### src/rtl/sram_ctrl_pkg.sv
`default_nettype none
// ============================================================================
//  Module   : sram_ctrl_pkg
//  Purpose  : Shared types, constants and helpers for the SRAM byte-port
//             arbiter: controller state encoding, access-size codes, SRAM
//             address width and the big-endian byte-lane selector.
//  Revision : 1.0  initial release
// ============================================================================
package sram_ctrl_pkg;

    localparam int SRAM_ADDR_W = 8;

    localparam logic SIZE_BYTE = 1'b0;
    localparam logic SIZE_WORD = 1'b1;

    typedef enum logic [1:0] {
        IDLE  = 2'd0,
        ISSUE = 2'd1,
        DRAIN = 2'd2,
        ACK   = 2'd3
    } state_e;

    // Byte k of a word is taken big-endian (k=0 -> bits [31:24]).
    // Byte accesses always use the low byte regardless of k.
    function automatic logic [7:0] pick_byte(input logic [31:0] data,
                                             input logic        size,
                                             input logic [1:0]  k);
        logic [7:0] b;
        b = data[7:0];
        if (size == SIZE_WORD) begin
            case (k)
                2'd0:    b = data[31:24];
                2'd1:    b = data[23:16];
                2'd2:    b = data[15:8];
                default: b = data[7:0];
            endcase
        end
        return b;
    endfunction

endpackage
`default_nettype wire

### src/rtl/rr_arb2.sv
`default_nettype none
// ============================================================================
//  Module   : rr_arb2
//  Purpose  : Two-way arbiter with a last-grant pointer. Round-robin on a
//             tie, or fixed priority to requester 0 when FIXED_PRIO = 1.
//  Ports    : clk, rst        - clock, asynchronous active-high reset
//             req_i[1:0]      - request vector
//             update_i        - commit the current grant to the pointer
//             gnt_o[1:0]      - one-hot grant (combinational)
//  Revision : 1.0  initial release
// ============================================================================
module rr_arb2 #(
    parameter bit FIXED_PRIO = 1'b0
) (
    input  logic       clk,
    input  logic       rst,
    input  logic [1:0] req_i,
    input  logic       update_i,
    output logic [1:0] gnt_o
);

    // 1 = requester 1 was granted last. Resets to 1 so requester 0 wins first.
    logic last_q;

    always_comb begin
        gnt_o = 2'b00;
        case (req_i)
            2'b01:   gnt_o = 2'b01;
            2'b10:   gnt_o = 2'b10;
            2'b11:   gnt_o = (FIXED_PRIO || last_q) ? 2'b01 : 2'b10;
            default: gnt_o = 2'b00;
        endcase
    end

    always_ff @(posedge clk or posedge rst) begin
        if (rst) begin
            last_q <= 1'b1;
        end else if (update_i && (|req_i)) begin
            last_q <= gnt_o[1];
        end
    end

endmodule
`default_nettype wire

### src/rtl/sram_arbiter.sv
`default_nettype none
// ============================================================================
//  Module   : sram_arbiter
//  Purpose  : Arbitrates two masters onto the byte-wide SRAM read/write port
//             and splits word requests into four big-endian byte accesses.
//  Ports    : clk, rst               - clock, asynchronous active-high reset
//             mN_req/we/size/addr/wdata - master N request (N = 0, 1)
//             mN_ack, mN_rdata       - completion pulse, read result
//             rw_addr, w, w_en       - registered SRAM byte address/data/enable
//             r                      - SRAM read byte (one cycle latency)
//  Revision : 1.0  initial release
// ============================================================================
module sram_arbiter
    import sram_ctrl_pkg::*;
#(
    parameter bit FIXED_PRIO = 1'b0
) (
    input  logic                   clk,
    input  logic                   rst,
    input  logic                   m0_req,
    input  logic                   m0_we,
    input  logic                   m0_size,
    input  logic [7:0]             m0_addr,
    input  logic [31:0]            m0_wdata,
    output logic                   m0_ack,
    output logic [31:0]            m0_rdata,
    input  logic                   m1_req,
    input  logic                   m1_we,
    input  logic                   m1_size,
    input  logic [7:0]             m1_addr,
    input  logic [31:0]            m1_wdata,
    output logic                   m1_ack,
    output logic [31:0]            m1_rdata,
    output logic [SRAM_ADDR_W-1:0] rw_addr,
    output logic [7:0]             w,
    output logic                   w_en,
    input  logic [7:0]             r
);

    state_e state_q, state_d;

    logic [1:0]             gnt;
    logic                   arb_update;
    logic                   last_beat;

    // Winner's request, selected from the grant.
    logic                   win_we;
    logic                   win_size;
    logic [7:0]             win_addr;
    logic [31:0]            win_wdata;
    logic [SRAM_ADDR_W-1:0] win_base;

    // Latched transaction.
    logic                   sel_q;
    logic                   we_q;
    logic                   size_q;
    logic [SRAM_ADDR_W-1:0] base_q;
    logic [31:0]            wdata_q;
    logic [1:0]             cnt_q;
    logic [31:0]            buf_q;

    logic [SRAM_ADDR_W-1:0] rw_addr_q;
    logic [7:0]             w_q;
    logic                   w_en_q;
    logic                   m0_ack_q, m1_ack_q;
    logic [31:0]            m0_rdata_q, m1_rdata_q;

    assign arb_update = (state_q == IDLE);

    rr_arb2 #(
        .FIXED_PRIO (FIXED_PRIO)
    ) u_arb (
        .clk      (clk),
        .rst      (rst),
        .req_i    ({m1_req, m0_req}),
        .update_i (arb_update),
        .gnt_o    (gnt)
    );

    always_comb begin
        win_we    = gnt[1] ? m1_we    : m0_we;
        win_size  = gnt[1] ? m1_size  : m0_size;
        win_addr  = gnt[1] ? m1_addr  : m0_addr;
        win_wdata = gnt[1] ? m1_wdata : m0_wdata;
        // Word accesses are forced to the aligned base.
        win_base  = (win_size == SIZE_WORD) ? {win_addr[7:2], 2'b00} : win_addr;
    end

    assign last_beat = (size_q == SIZE_BYTE) || (cnt_q == 2'd3);

    // ---------------- state register ----------------
    always_ff @(posedge clk or posedge rst) begin
        if (rst) begin
            state_q <= IDLE;
        end else begin
            state_q <= state_d;
        end
    end

    // ---------------- next state ----------------
    always_comb begin
        state_d = state_q;
        case (state_q)
            IDLE:    if (|gnt) state_d = ISSUE;
            ISSUE:   if (last_beat) state_d = DRAIN;
            DRAIN:   state_d = ACK;
            ACK:     state_d = IDLE;
            default: state_d = IDLE;
        endcase
    end

    // ---------------- datapath ----------------
    // SRAM outputs are registered, so the first byte is presented by the
    // same edge that grants. Read bytes arrive one cycle after their address,
    // hence the buffer shifts in from the second ISSUE cycle through DRAIN.
    always_ff @(posedge clk or posedge rst) begin
        if (rst) begin
            sel_q      <= 1'b0;
            we_q       <= 1'b0;
            size_q     <= SIZE_BYTE;
            base_q     <= '0;
            wdata_q    <= '0;
            cnt_q      <= 2'd0;
            buf_q      <= '0;
            rw_addr_q  <= '0;
            w_q        <= '0;
            w_en_q     <= 1'b0;
            m0_ack_q   <= 1'b0;
            m1_ack_q   <= 1'b0;
            m0_rdata_q <= '0;
            m1_rdata_q <= '0;
        end else begin
            w_en_q   <= 1'b0;
            m0_ack_q <= (state_q == DRAIN) && !sel_q;
            m1_ack_q <= (state_q == DRAIN) &&  sel_q;
            case (state_q)
                IDLE: begin
                    if (|gnt) begin
                        sel_q     <= gnt[1];
                        we_q      <= win_we;
                        size_q    <= win_size;
                        base_q    <= win_base;
                        wdata_q   <= win_wdata;
                        cnt_q     <= 2'd0;
                        buf_q     <= '0;
                        rw_addr_q <= win_base;
                        w_q       <= pick_byte(win_wdata, win_size, 2'd0);
                        w_en_q    <= win_we;
                    end
                end
                ISSUE: begin
                    if (cnt_q != 2'd0) begin
                        buf_q <= {buf_q[23:0], r};
                    end
                    if (!last_beat) begin
                        cnt_q     <= cnt_q + 2'd1;
                        rw_addr_q <= base_q + {6'd0, cnt_q} + 8'd1;
                        w_q       <= pick_byte(wdata_q, size_q, cnt_q + 2'd1);
                        w_en_q    <= we_q;
                    end
                end
                DRAIN: begin
                    if (!we_q) begin
                        if (sel_q) begin
                            m1_rdata_q <= {buf_q[23:0], r};
                        end else begin
                            m0_rdata_q <= {buf_q[23:0], r};
                        end
                    end
                end
                default: ;
            endcase
        end
    end

    assign rw_addr  = rw_addr_q;
    assign w        = w_q;
    assign w_en     = w_en_q;
    assign m0_ack   = m0_ack_q;
    assign m1_ack   = m1_ack_q;
    assign m0_rdata = m0_rdata_q;
    assign m1_rdata = m1_rdata_q;

endmodule
`default_nettype wire
### config.mk
export PLATFORM = ihp-sg13g2
export DESIGN_NAME = sram_arbiter
export DESIGN_NICKNAME = d
export VERILOG_FILES = /design/src/rtl/sram_ctrl_pkg.sv /design/src/rtl/rr_arb2.sv /design/src/rtl/sram_arbiter.sv
export SDC_FILE = /design/constraint.sdc
export NUM_CORES = 1
export LEC_CHECK = 0
export ABC_CLOCK_PERIOD_IN_PS = 7770
export BUFFER_PORTS_ARGS = -buffer_cell sg13g2_buf_4
export CAP_MARGIN = 30
export CORE_MARGIN = 30
export CORE_UTILIZATION = 55
export CTS_BUF_LIST = sg13g2_buf_4 sg13g2_buf_8 sg13g2_buf_16
export CTS_CLUSTER_DIAMETER = 120
export CTS_CLUSTER_SIZE = 8
export DETAILED_ROUTE_END_ITERATION = 7
export PLACE_DENSITY_LB_ADDON = 0.08
export SLEW_MARGIN = 40
export SYNTH_ARGS = -nofsm -noshare
export SYNTH_HDL_FRONTEND = slang
export SYNTH_SLANG_ARGS = --single-unit
### constraint.sdc
create_clock -name clk -period 7.77 [get_ports clk]
set_input_delay 0.3885 -clock clk [delete_from_list [all_inputs] [get_ports clk]]
set_output_delay 0.3885 -clock clk [all_outputs]
set_load 0.1 [all_outputs]
# == Word-level counts from Yosys, hierarchy flattened ==
# Index checks and enable logic that the tools add are counted.
# classes
bitwise_logic,3
muxes,28
n_eq_ne,13
n_addsub,3
reduce_logical,17
# ops
op,count
2-to-1 mux 8 bit,7
2-to-1 mux 24 bit,2
one-hot mux 24 bit (2 select lines),1
2-to-1 mux 32 bit,1
one-hot mux 8 bit (2 select lines),2
one-hot mux 8 bit (3 select lines),1
== test 2 bit (second input constant),6
2-to-1 mux 2 bit,6
AND reduction 3 bit,4
adder 8 x 1 -> 8 bit (second input constant),1
adder 8 x 2 -> 8 bit,1
!= test 2 bit (second input constant),4
one-hot mux 2 bit (4 select lines),1
== test 2 x 1 -> 1 bit (second input constant),3
one-hot mux 2 bit (3 select lines),1
zero test 2 bit,2
2-to-1 mux 1 bit,4
one-hot mux 2 bit (2 select lines),1
AND reduction 2 bit,2
nonzero test 2 bit,2
OR reduction 2 bit,2
logical AND 1 bit,3
NOT 1 bit,3
adder 2 x 1 -> 2 bit (second input constant),1
other kinds (3),3
# word_totals
reg_bits,155
wordCells,80
output_inout_bits,83
input_bits,96

# == Longest topological paths before layout ==
# Gate-level depths: netlist (run 1).
# logic_depth
ltp_word,6
ltp_mapped,10
ltp_nobuf,5

# == Hierarchy ==
# A second synthesis (run 1) with hierarchy kept.
# hier_totals
cells_unflattened,650
hier_area_um2,13030.6
# by_module_without_submodules
module,instances,cells_each,seq_area_each_um2,area_each_um2
sram_arbiter,1,641,7446.3,12916.3
rr_arb2,1,9,49.0,114.3

# == Worst setup path after synthesis (run 1) ==
# No wires, ideal clock.
# synth_path
kind,input port to flip-flop
startpoint,input port m0_req
endpoint,register size_q
required_time_ps,7648
n_path_buf,3
stages,7
path_slack_ps,6553
arrival_time_ps,1095
setup_time_ps,122
path_cell_list,nand2b_1 buf_4 and2_1 buf_4 buf_4 mux2_1 mux2_1
# synth_between
elab_chain_cells,4
elab_cells_between_ends,7
cone_classes,eq/ne: 3; mux: 2; reduce/logical: 2
# synth_rtl
element,line_no,rtl
"start, declared",sram_arbiter.sv:20,"input logic m0_req,"
== test 2 bit or == test 2 x 1 -> 1 bit (tied branches),rr_arb2.sv:27,case (req_i)
one-hot mux 2 bit (3 select lines) (*),rr_arb2.sv:27,
OR reduction 2 bit,sram_arbiter.sv:138,if (|gnt) begin
AND reduction 2 bit (no source line),n/a,
"end signal, assigned",sram_arbiter.sv:141,size_q <= win_size;
"end, declared",sram_arbiter.sv:56,logic size_q;
# Mark *: on every way between the ends. The rest lies on a longest branch, timed or not.
# A chain may end at the register's enable or synchronous reset.

# == Final worst setup path (run 1) ==
# layout_path
startpoint,register state_q[0]
endpoint,register buf_q[3]
# layout_between
elab_chain_cells,3
elab_cells_between_ends,7
cone_classes,eq/ne: 3; mux: 1; reduce/logical: 3
# layout_rtl
element,line_no,rtl
"start, declared",sram_arbiter.sv:40,"state_e state_q, state_d;"
"start signal, assigned",sram_arbiter.sv:96,state_q <= state_d;
== test 2 x 1 -> 1 bit or zero test 2 bit (tied branches),sram_arbiter.sv:136,case (state_q)
!= test 2 bit (no source line) or nonzero test 2 bit (tied branches),n/a,
AND reduction 3 bit (no source line),n/a,
"end signal, assigned",sram_arbiter.sv:153,"buf_q <= {buf_q[23:0], r};"
"end, declared",sram_arbiter.sv:60,logic [31:0] buf_q;
# Parallel ways exist; a longest one is shown, timed or not.

==> results of run 1 <==
==> registers in the layout (all words and copies together), names as in the netlist <==
| signal | cells |
|---|---|
| size_q | 1 |
| w_en | 1 |
| m0_ack | 1 |
| m1_ack | 1 |
| cnt_q | 2 |
| base_q | 8 |
| rw_addr | 8 |
| m0_rdata | 32 |
| u_arb.last_q | 1 |
| buf_q | 24 |
| w | 8 |
| we_q | 1 |
| wdata_q | 32 |
| sel_q | 1 |
| m1_rdata | 32 |
| state_q | 2 |
==> layer usage <==
layer	global-route usage (%)	wire length, µm	up-vias
Metal2	20.2	15600	2528
Metal5	0	0	-
Metal4	0	596	0
Metal1	-	-	2854
Metal3	12.7	12900	94
==> metrics by stage <==
step | instance area, µm² | total power, mW
after global placement | 16000 | 3.22
after global routing | 17500 | 4.26
after floorplan | 13500 | 2.88
final | 17500 | 4.10
after CTS | 17500 | 4.13
after detailed placement | 16000 | 3.25
==> cell families (layout without fill, tap and decap cells) <==
| group | Yosys count | count (layout) | synth area share (%) |
|---|---|---|---|
| flops | 155 | 155 | 56.3 |
| xor+xnor | 4 | 4 | 0.430 |
| buf+inv | 56 | 317 | 5.35 |
| simple gates | 143 | 143 | 8.66 |
| mux | 153 | 153 | 20.6 |
| compound gates | 117 | 117 | 8.68 |
==> final cells by class <==
cell class | instances | area, µm² | share of cell area [%]
clock buffer | 49 | 1500 | 8.60
clock inverter | 5 | 27.2 | 0.156
inverter | 7 | 38.1 | 0.218
multi-input combinational | 417 | 5170 | 29.6
sequential | 155 | 7590 | 43.4
timing repair buffer | 256 | 3150 | 18.0
==> power by group through the flow <==
stage                     Clock, mW  Sequential, mW  Combinational [mW]
after floorplan                   0            2.27               0.608
after global placement            0            1.73                1.49
after detailed placement          0            1.73                1.51
after CTS                     0.882            1.72                1.52
after global routing          0.917            1.75                1.60
final                         0.877            1.72                1.51
==> cell usage in the layout, fill, tap and decap left out, types with 3 or more instances in the layout <==
cell,synthesis,routed
sg13g2_buf_16,0,16
sg13g2_buf_8,15,33
sg13g2_nor2b_1,10,10
sg13g2_nand2_1,89,89
sg13g2_o21ai_1,80,80
sg13g2_a21o_1,3,3
sg13g2_a21oi_1,16,16
sg13g2_buf_4,8,178
sg13g2_nor3_2,3,3
sg13g2_dfrbpq_1,155,155
sg13g2_nand2b_1,12,12
sg13g2_buf_1,12,78
sg13g2_mux2_1,153,153
sg13g2_inv_1,7,12
sg13g2_and2_1,8,8
sg13g2_nor2_1,9,9
sg13g2_a221oi_1,17,17
==> worst max-delay path, cell delays in order, from the launching register on <==
cell and delay (ps):
sg13g2_dfrbpq_1 230, sg13g2_nor2b_2 220, sg13g2_buf_1 210, sg13g2_buf_1 200
sg13g2_buf_1 190, sg13g2_buf_1 160, sg13g2_buf_1 180, sg13g2_nand2_1 90
sg13g2_o21ai_1 100
==> worst paths after layout <==
kind	start	depth (start not counted)	slack [ps]	to
setup / recovery	state_q[0]	8	6050	buf_q[3]
hold / removal	r[6]	3	200	buf_q[6]
setup reg to reg	state_q[0]	8	6050	buf_q[3]
hold reg to reg	sel_q	1	290	m0_ack
max in group asynchronous	rst	7	6350	m1_rdata[21]
min in group asynchronous	rst	2	350	m1_rdata[1]
==> PnR_summary.wiki, run 1 <==
{| class="wikitable"
! Metric !! Value
|-
| Status || complete, but fails checks
|-
| Failing checks || fanout limit
|-
| Clock Skews || 12.9 ps
|-
| Launching element type of the critical path || flip-flop
|-
| Detailed-routing iteration count for the pre-antenna-repair pass || 4
|-
| CTS Sinks || 155
|-
| Pins over their fanout limit || 1
|-
| Post-DP HPWL || 23,600 µm
|-
| Average cell area after synthesis || 21.5 µm²
|-
| Normalized max-slew margin || 83.2%
|-
| Signed area change from the synthesized netlist to the final layout || 29.6%
|-
| DRC violation count after routing || 0
|-
| Overflow left after global routing || 0
|-
| Final critical-path share of the clock period || 22.1%
|-
| Maximum buffer depth of the clock tree || 3
|-
| Maximum net fanout on the critical path || 8
|-
| Largest net degree at the start of global routing || 17
|-
| Root Buffer Master || sg13g2_buf_8
|-
| Type of destination of the critical path || flip-flop
|-
| CTS tree || done
|-
| GPL Wtd Cong || 0.575
|-
| Cts-stage hold buffer count || 0
|-
| Core outline area || 0.0242 mm²
|-
| Starting utilization of the core area || 55.8%
|-
| Internal power || 2.70 mW
|-
| Setup slack at placement || 6000 ps
|-
| Wire length of the first global-routing pass || 43,300 µm
|-
| Antenna Violating Nets Remaining || 0
|-
| Share of the core filled with cells in the final layout || 72.3%
|-
| Input/output buffers || 178
|-
| Post-detailed-route wirelength per cell || 32.7 µm
|-
| Netlist area before placement || 0.0135 mm²
|-
| Final wirelength || 29,000 µm
|-
| Worst hold path type || in -> reg
|-
| Worst hold slack across all endpoints || 202 ps
|-
| Crit path DAT || 1950 ps
|-
| Unrepaired setup endpoints after global routing || no
|-
| Part of the total power dissipated in sequential elements || 41.9%
|-
| # Max-Cap Violations || 0
|-
| DRT iter0 DRCs || 226
|-
| CTS resizes || 0
|-
| Count of different cell masters after synthesis || 30
|-
| P_leak || 577 nW
|-
| Vias in the first global route || 5,745
|-
| Number of standard cells in the final layout excluding fillers || 889
|-
| Detailed-route vias per instance || 6.16
|-
| PwrDens || 235 mW/mm²
|-
| All-Layer GR Usage || 8.05%
|-
| Tap Cells || 0
|-
| Instance count after placement with tap cells included || 835
|-
| Start-to-end type of the worst setup path || reg -> reg
|-
| Max frequency || 0.582 GHz
|-
| Number of filler instances in the final layout || 1,012
|-
| Cell taking the most area after synthesis || sg13g2_dfrbpq_1
|-
| Layout net count || 982
|-
| Cell count after synthesis || 628
|-
| Top cell type's share of synthesized area || 56.3%
|-
| Seq cells post-synth || 155
|-
| Final period demand of the worst path || 1720 ps
|-
| Total negative slack for setup checks || 0 ps
|-
| Fraction of power consumed by combinational cells || 36.7%
|-
| Max Transition Viols Final || 0
|-
| Worst setup slack after layout || 6050 ps
|-
| DIE WIDTH || 217 µm
|-
| Clock latency reported for the late side of the worst-skew pair || 370 ps
|-
| Number of rows in the core area || 41
|-
| Proportion of total power due to net switching || 34.2%
|-
| Ant. Diodes || 0
|-
| Total of warnings raised by yosys || 1
|-
| Net Switching || 1.40 mW
|-
| Post-CTS clock slew at the launch and capture registers of the worst setup and hold paths || 20 ps
|-
| Number of buffers inserted during clock tree synthesis || 49
|-
| Commonest cells in the netlist || 155 x sg13g2_dfrbpq_1, 153 x sg13g2_mux2_1, 89 x sg13g2_nand2_1, 80 x sg13g2_o21ai_1, 17 x sg13g2_a221oi_1
|-
| Clk network pwr share || 21.4%
|-
| Most numerous cell in the Yosys netlist || sg13g2_dfrbpq_1
|-
| Vertical die dimension || 217 µm
|-
| Area enclosed by the die boundary || 0.0469 mm²
|-
| Part of the Yosys area used for sequential elements || 56.3%
|-
| Count of pins on the block boundary || 179
|-
| Post-synth top flop || sg13g2_dfrbpq_1
|-
| Mapped Nets || 724
|-
| Crit path required time || 8000 ps
|-
| Hold violation count in the final report || 0
|-
| Worst Tran Pin Value || 421 ps
|-
| Initial antenna violation count || 0
|-
| Proportion of layout cells with a drive suffix above 1 || 26.4%
|-
| Vias after detailed routing || 5,476
|-
| Total setup buffers inserted after CTS || 0
|-
| Top area cells in the synthesized netlist || sg13g2_dfrbpq_1 56%, sg13g2_mux2_1 21%, sg13g2_o21ai_1 5.4%, sg13g2_nand2_1 4.8%, sg13g2_buf_8 2.6%
|-
| Setup-violating endpoint count in the final report || 0
|-
| Peak ir drop on the vdd network || 7060 µV
|-
| Depth of the CTS H-tree || 5
|}
Note: power is estimated with default switching activity, not from simulation.
==> inputs of run 2 (changes only) <==
Settings changed: ABC_CLOCK_PERIOD_IN_PS 7770 to 1550, CORE_UTILIZATION 55 to 49.
Clock period 7.77 ns to 1.55 ns, I/O delays scaled along.
==> run 2 against run 1 <==
Compared with the run above:
- final cell count increased by 7.9%
- routed wire length increased by 6.6%
- fmax grew 19%
- the run still ends with fanout limit unresolved
- worst hold slack got worse by 180 ps
- critical endpoint is now wdata_q[13]
- via count is 5.1% higher
- total power grew to 5.1 times the previous value
- worst setup slack got worse by 5900 ps
- combinational power grew to 5.2 times the previous value
- count of clock-buffer cells in the layout unchanged
==> PnR_summary.wiki, run 2 (same netlist as run 1, synthesis figures left out) <==
{| class="wikitable"
! Metric !! Value
|-
| Status || complete, but fails checks
|-
| Failing checks || fanout limit
|-
| Detailed-route vias per instance || 6.00
|-
| DIE WIDTH || 226 µm
|-
| Max Transition Viols Final || 0
|-
| Overflow left after global routing || 0
|-
| PwrDens || 1130 mW/mm²
|-
| Maximum buffer depth of the clock tree || 3
|-
| Net Switching || 7.15 mW
|-
| Unrepaired setup endpoints after global routing || no
|-
| Number of filler instances in the final layout || 1,164
|-
| Layout net count || 1,052
|-
| Cells traversed along the worst timing path || nor3_2 > buf_4 > buf_2 > mux2_1 > dlygate4sd3_1
|-
| Starting utilization of the core area || 50.1%
|-
| Total negative slack for setup checks || 0 ps
|-
| Wire length of the first global-routing pass || 46,200 µm
|-
| Largest net degree at the start of global routing || 17
|-
| Ant. Diodes || 0
|-
| Proportion of total power due to net switching || 34.2%
|-
| Core outline area || 0.0269 mm²
|-
| Maximum net fanout on the critical path || 8
|-
| Final wirelength || 31,000 µm
|-
| Root Buffer Master || sg13g2_buf_8
|-
| Launching element type of the critical path || flip-flop
|-
| Final critical-path share of the clock period || 93.3%
|-
| Crit path required time || 1800 ps
|-
| Placement-stage cell area || 0.0162 mm²
|-
| Part of the total power dissipated in sequential elements || 41.3%
|-
| Crit path DAT || 1700 ps
|-
| Terminating pin of the worst hold path || wdata_q[28]
|-
| Share of the core filled with cells in the final layout || 68.9%
|-
| Input/output buffers || 178
|-
| Depth of the CTS H-tree || 5
|-
| Internal power || 13.8 mW
|-
| Clock latency reported for the late side of the worst-skew pair || 370 ps
|-
| CTS tree || done
|-
| DRT iter0 DRCs || 266
|-
| Fraction of power consumed by combinational cells || 37.6%
|-
| Max frequency || 0.692 GHz
|-
| All-Layer GR Usage || 8.05%
|-
| Highest-count cells in the layout ignoring fill and taps || 183 x sg13g2_buf_4, 155 x sg13g2_dfrbpq_1, 153 x sg13g2_mux2_1
|-
| Vias in the first global route || 6,130
|-
| Critical register-to-register path endpoint || wdata_q[13]
|-
| Setup-violating endpoint count in the final report || 0
|-
| Detailed-routing iteration count for the pre-antenna-repair pass || 4
|-
| Type of destination of the critical path || flip-flop
|-
| Clock Skews || 11.1 ps
|-
| Hold violation count in the final report || 0
|-
| Initial antenna violation count || 0
|-
| Worst hold slack across all endpoints || 18.0 ps
|-
| Normalized max-slew margin || 83.5%
|-
| DRC violation count after routing || 0
|-
| Post-DP HPWL || 24,700 µm
|-
| CTS Sinks || 155
|-
| GPL Wtd Cong || 0.580
|-
| Number of buffers inserted during clock tree synthesis || 49
|-
| Post-detailed-route wirelength per cell || 32.3 µm
|-
| Tap Cells || 0
|-
| Startpoint of the worst-slack reg-to-reg timing path || state_q[1]
|-
| Peak ir drop on the vdd network || 24,300 µV
|-
| Worst Tran Pin Value || 414 ps
|-
| Antenna Violating Nets Remaining || 0
|-
| Pins over their fanout limit || 1
|-
| Worst hold path type || in -> reg
|-
| Vias after detailed routing || 5,757
|-
| Critical-path cell with the highest stage delay || sg13g2_dlygate4sd3_1
|-
| Post-CTS clock slew at the launch and capture registers of the worst setup and hold paths || 30 ps
|-
| Slowest cell delay on critical path || 370 ps
|-
| Setup slack of the worst register-to-register path || 100 ps
|-
| WHS Path Cells || 3
|-
| Vertical die dimension || 226 µm
|-
| Proportion of layout cells with a drive suffix above 1 || 26.9%
|-
| Final period demand of the worst path || 1450 ps
|-
| Area of all placed cells without fillers || 0.0186 mm²
|-
| Hold wc startpoint || m0_wdata[28]
|-
| # Max-Cap Violations || 0
|-
| Clk network pwr share || 21.1%
|-
| Signed area change from the synthesized netlist to the final layout || 37.6%
|-
| Start-to-end type of the worst setup path || reg -> reg
|-
| Number of cells traversed by the worst register-to-register path || 5
|-
| Most common library cell in the layout ignoring fill and taps || sg13g2_buf_4
|-
| Area enclosed by the die boundary || 0.0510 mm²
|-
| Count of pins on the block boundary || 179
|-
| Number of rows in the core area || 43
|-
| P_leak || 703 nW
|}
==> run 2: area by class of cell <==
class                      count  area [µm²]  share of cell area (%)
inverter                       7        43.5                   0.235
clock buffer                  49        1500                    8.11
multi-input combinational    417        5170                    27.9
timing repair buffer         326        4210                    22.7
clock inverter                 5        27.2                   0.147
sequential                   155        7590                    40.9
==> run 2: layer usage <==
metal   track usage (%)  up-vias  wire length (µm)
Metal1                -     2988                 -
Metal2             19.9     2677             16500
Metal3             13.0       87             14000
Metal4                0        5               456
Metal5                0        -                17
==> run 2: worst max-delay path by stage <==
stage	from	end	slack, ps	cells past startpoint
detailed placement	state_q[0]	m0_rdata[30]	220	4
CTS	u_arb.last_q	wdata_q[13]	6	7
finish	state_q[1]	wdata_q[13]	100	5
floorplan	state_q[0]	w[1]	500	10
global placement	state_q[0]	m0_rdata[20]	260	4
global route	state_q[1]	wdata_q[13]	2	5
==> run 2: critical path: cells and delay by family (launching register included) <==
family / cells / cell delay [ps]
buffers and inverters: 3 / 710
muxes: 1 / 180
and+or+nand+nor: 1 / 190
DFF: 1 / 240
==> run 2: what timing repair did <==
item | 4_1_cts | 5_1_grt
setup buffers | 0 | 1
endpoints found under the setup margin | 0 | 9
hold endpoints to repair | 48 | 2
resized for setup | 0 | 4
hold buffers | 49 | 2
==> run 2: through the flow <==
stage / worst slack [ps] / power, mW / std cells
final: 104 / 20.9 / 959
after global routing: 2.12 / 21.8 / 959
after CTS: 5.77 / 21.0 / 956
after detailed placement: 224 / 16.5 / 853
after global placement: 263 / 16.3 / 852
after floorplan: 501 / 14.4 / 628
==> run 2: power by group through the flow <==
stage / logic (mW) / registers [mW] / clock network (mW)
after floorplan: 3.05 / 11.4 / 0
after global placement: 7.66 / 8.66 / 0
after detailed placement: 7.77 / 8.70 / 0
after CTS: 7.92 / 8.67 / 4.43
after global routing: 8.34 / 8.80 / 4.62
final: 7.87 / 8.63 / 4.40
==> inputs of run 3 (changes only) <==
--- a/config.mk
+++ b/config.mk
@@ -9,5 +9,5 @@
 export BUFFER_PORTS_ARGS = -buffer_cell sg13g2_buf_4
 export CAP_MARGIN = 30
-export CORE_MARGIN = 30
+export CORE_MARGIN = 24
 export CORE_UTILIZATION = 49
 export CTS_BUF_LIST = sg13g2_buf_4 sg13g2_buf_8 sg13g2_buf_16
==> constraint.sdc (replaced) <==
create_clock -name clk -period 1.55 [get_ports clk]
set_input_delay 0.31 -clock clk [delete_from_list [all_inputs] [get_ports clk]]
set_output_delay 0.31 -clock clk [all_outputs]
set_load 0.1 [all_outputs]
==> run 3 against run 2 <==
Compared with the run above:
- the run still ends with fanout limit unresolved
- register-to-register slack improved by 140 ps
- sequential power barely moved
- critical path depth is 1 higher
- count of clock-buffer cells in the layout stayed put
- sequential cell count is the same
- die area fell by 10%
- combinational power is 2% lower
- first-iteration DRC count shrank 22%
- routed wire length decreased by 4.5%
- critical path type unchanged
- critical endpoint is now buf_q[3]
==> PnR_summary.wiki, run 3 (same netlist as run 1, synthesis figures left out) <==
{| class="wikitable"
! Metric !! Value
|-
| Status || complete, but fails checks
|-
| Failing checks || fanout limit
|-
| Part of the total power dissipated in sequential elements || 41.7%
|-
| Layout net count || 1,002
|-
| Fraction of power consumed by combinational cells || 37.1%
|-
| Post-CTS clock slew at the launch and capture registers of the worst setup and hold paths || 20 ps
|-
| Pins over their fanout limit || 1
|-
| Peak ir drop on the vdd network || 10,800 µV
|-
| Maximum net fanout on the critical path || 8
|-
| DIE WIDTH || 214 µm
|-
| Capture point of the worst path || buf_q[3]
|-
| Post-detailed-route wirelength per cell || 32.5 µm
|-
| Crit path DAT || 1540 ps
|-
| Area enclosed by the die boundary || 0.0458 mm²
|-
| Root Buffer Master || sg13g2_buf_8
|-
| Final wirelength || 29,600 µm
|-
| Input/output buffers || 178
|-
| Count of pins on the block boundary || 179
|-
| Depth of the CTS H-tree || 5
|-
| Starting utilization of the core area || 50.1%
|-
| Normalized max-slew margin || 83.3%
|-
| Largest net degree at the start of global routing || 17
|-
| Highest-count cells in the layout ignoring fill and taps || 182 x sg13g2_buf_4, 155 x sg13g2_dfrbpq_1, 153 x sg13g2_mux2_1
|-
| Type of destination of the critical path || flip-flop
|-
| Final period demand of the worst path || 1310 ps
|-
| Wire length of the first global-routing pass || 44,400 µm
|-
| Vertical die dimension || 214 µm
|-
| CP Launch Point || state_q[0]
|-
| P_leak || 736 nW
|-
| Hold wc startpoint || r[0]
|-
| Clock Skews || 7.93 ps
|-
| Setup slack of the worst register-to-register path || 240 ps
|-
| # Max-Cap Violations || 0
|-
| Number of cells traversed by the worst register-to-register path || 6
|-
| Vias in the first global route || 6,035
|-
| DRC violation count after routing || 0
|-
| Most common library cell in the layout ignoring fill and taps || sg13g2_buf_4
|-
| Startpoint of the worst-slack reg-to-reg timing path || state_q[0]
|-
| Post-DP HPWL || 23,600 µm
|-
| PwrDens || 1170 mW/mm²
|-
| Cts-stage hold buffer count || 0
|-
| Detailed-route vias per instance || 6.10
|-
| Signed area change from the synthesized netlist to the final layout || 31.4%
|-
| Launching element type of the critical path || flip-flop
|-
| Number of rows in the core area || 43
|-
| Hold violation count in the final report || 0
|-
| Worst hold path type || in -> reg
|-
| Clk network pwr share || 21.2%
|-
| Vias after detailed routing || 5,545
|-
| Internal power || 13.6 mW
|-
| Initial antenna violation count || 0
|-
| Number of buffers inserted during clock tree synthesis || 49
|-
| Tap Cells || 0
|-
| GPL Wtd Cong || 0.570
|-
| Total negative slack for setup checks || 0 ps
|-
| Crit path required time || 1780 ps
|-
| All-Layer GR Usage || 8.70%
|-
| Net Switching || 7.11 mW
|-
| Overflow left after global routing || 0
|-
| Max Transition Viols Final || 0
|-
| Max frequency || 0.765 GHz
|-
| Number of filler instances in the final layout || 1,238
|-
| Worst hold slack across all endpoints || 122 ps
|-
| Final critical-path share of the clock period || 84.4%
|-
| DRT iter0 DRCs || 207
|-
| Detailed-routing iteration count for the pre-antenna-repair pass || 4
|-
| Core outline area || 0.0269 mm²
|-
| Ant. Diodes || 0
|-
| CTS resizes || 0
|-
| Worst Tran Pin Value || 418 ps
|-
| Setup-violating endpoint count in the final report || 0
|-
| Proportion of total power due to net switching || 34.3%
|-
| Start-to-end type of the worst setup path || reg -> reg
|-
| Critical register-to-register path endpoint || buf_q[3]
|-
| CTS tree || done
|-
| Clock latency reported for the late side of the worst-skew pair || 370 ps
|-
| CTS Sinks || 155
|-
| Maximum buffer depth of the clock tree || 3
|-
| Total setup buffers inserted after CTS || 0
|-
| Unrepaired setup endpoints after global routing || no
|-
| Antenna Violating Nets Remaining || 0
|-
| Proportion of layout cells with a drive suffix above 1 || 27.6%
|}
[run 3: worst max-delay path: stages (launching register included)]
cell	delay, ps
sg13g2_dfrbpq_1	240
sg13g2_nor2b_2	180
sg13g2_buf_1	160
sg13g2_buf_1	190
sg13g2_buf_1	200
sg13g2_nand2_1	100
sg13g2_o21ai_1	110
[run 3: per-layer routing]
layer | wire [µm] | vias up | GRT usage (%)
Metal2 | 15600 | 2576 | 21.2
Metal1 | - | 2898 | -
Metal4 | 345 | 0 | 0
Metal5 | 0 | - | 0
Metal3 | 13600 | 71 | 14.3
[run 3: area by class of cell]
cell class                      count  area [µm²]  area share [%]
Clock buffer                       49        1500            8.48
Clock inverter                      5        27.2           0.154
Inverter                            7        43.5           0.246
Multi-Input combinational cell    417        5170            29.2
Sequential cell                   155        7590            42.8
Timing Repair Buffer              276        3390            19.1
[run 3: power groups by stage]
stage	sequential, mW	combinational (mW)	clock [mW]
2_1_floorplan	11.4	3.05	0
3_3_place_gp	8.68	7.64	0
3_5_place_dp	8.70	7.72	0
4_1_cts	8.67	7.74	4.43
5_1_grt	8.80	8.11	4.63
6_report	8.64	7.70	4.39
[run 3: per-stage QoR]
stage               power [mW]  cells  utilization (%)  area (µm²)  worst slack (ps)
floorplan                 14.4    628                -       13500               356
global placement          16.3    854             60.1       16200               224
detailed placement        16.4    855             60.2       16200               209
CTS                       20.8    909             65.9       17700               244
global route              21.5    909             65.9       17700               129
finish                    20.7    909             65.9       17700               243
[run 3: how the worst min path moves through the flow]
stage | endpoint | slack [ps] | depth (start not counted)
global route | buf_q[0] | 90 | 3
detailed placement | m0_ack | 270 | 1
floorplan | m0_ack | 260 | 1
CTS | buf_q[0] | 90 | 3
global placement | m0_ack | 260 | 1
finish | buf_q[0] | 120 | 3
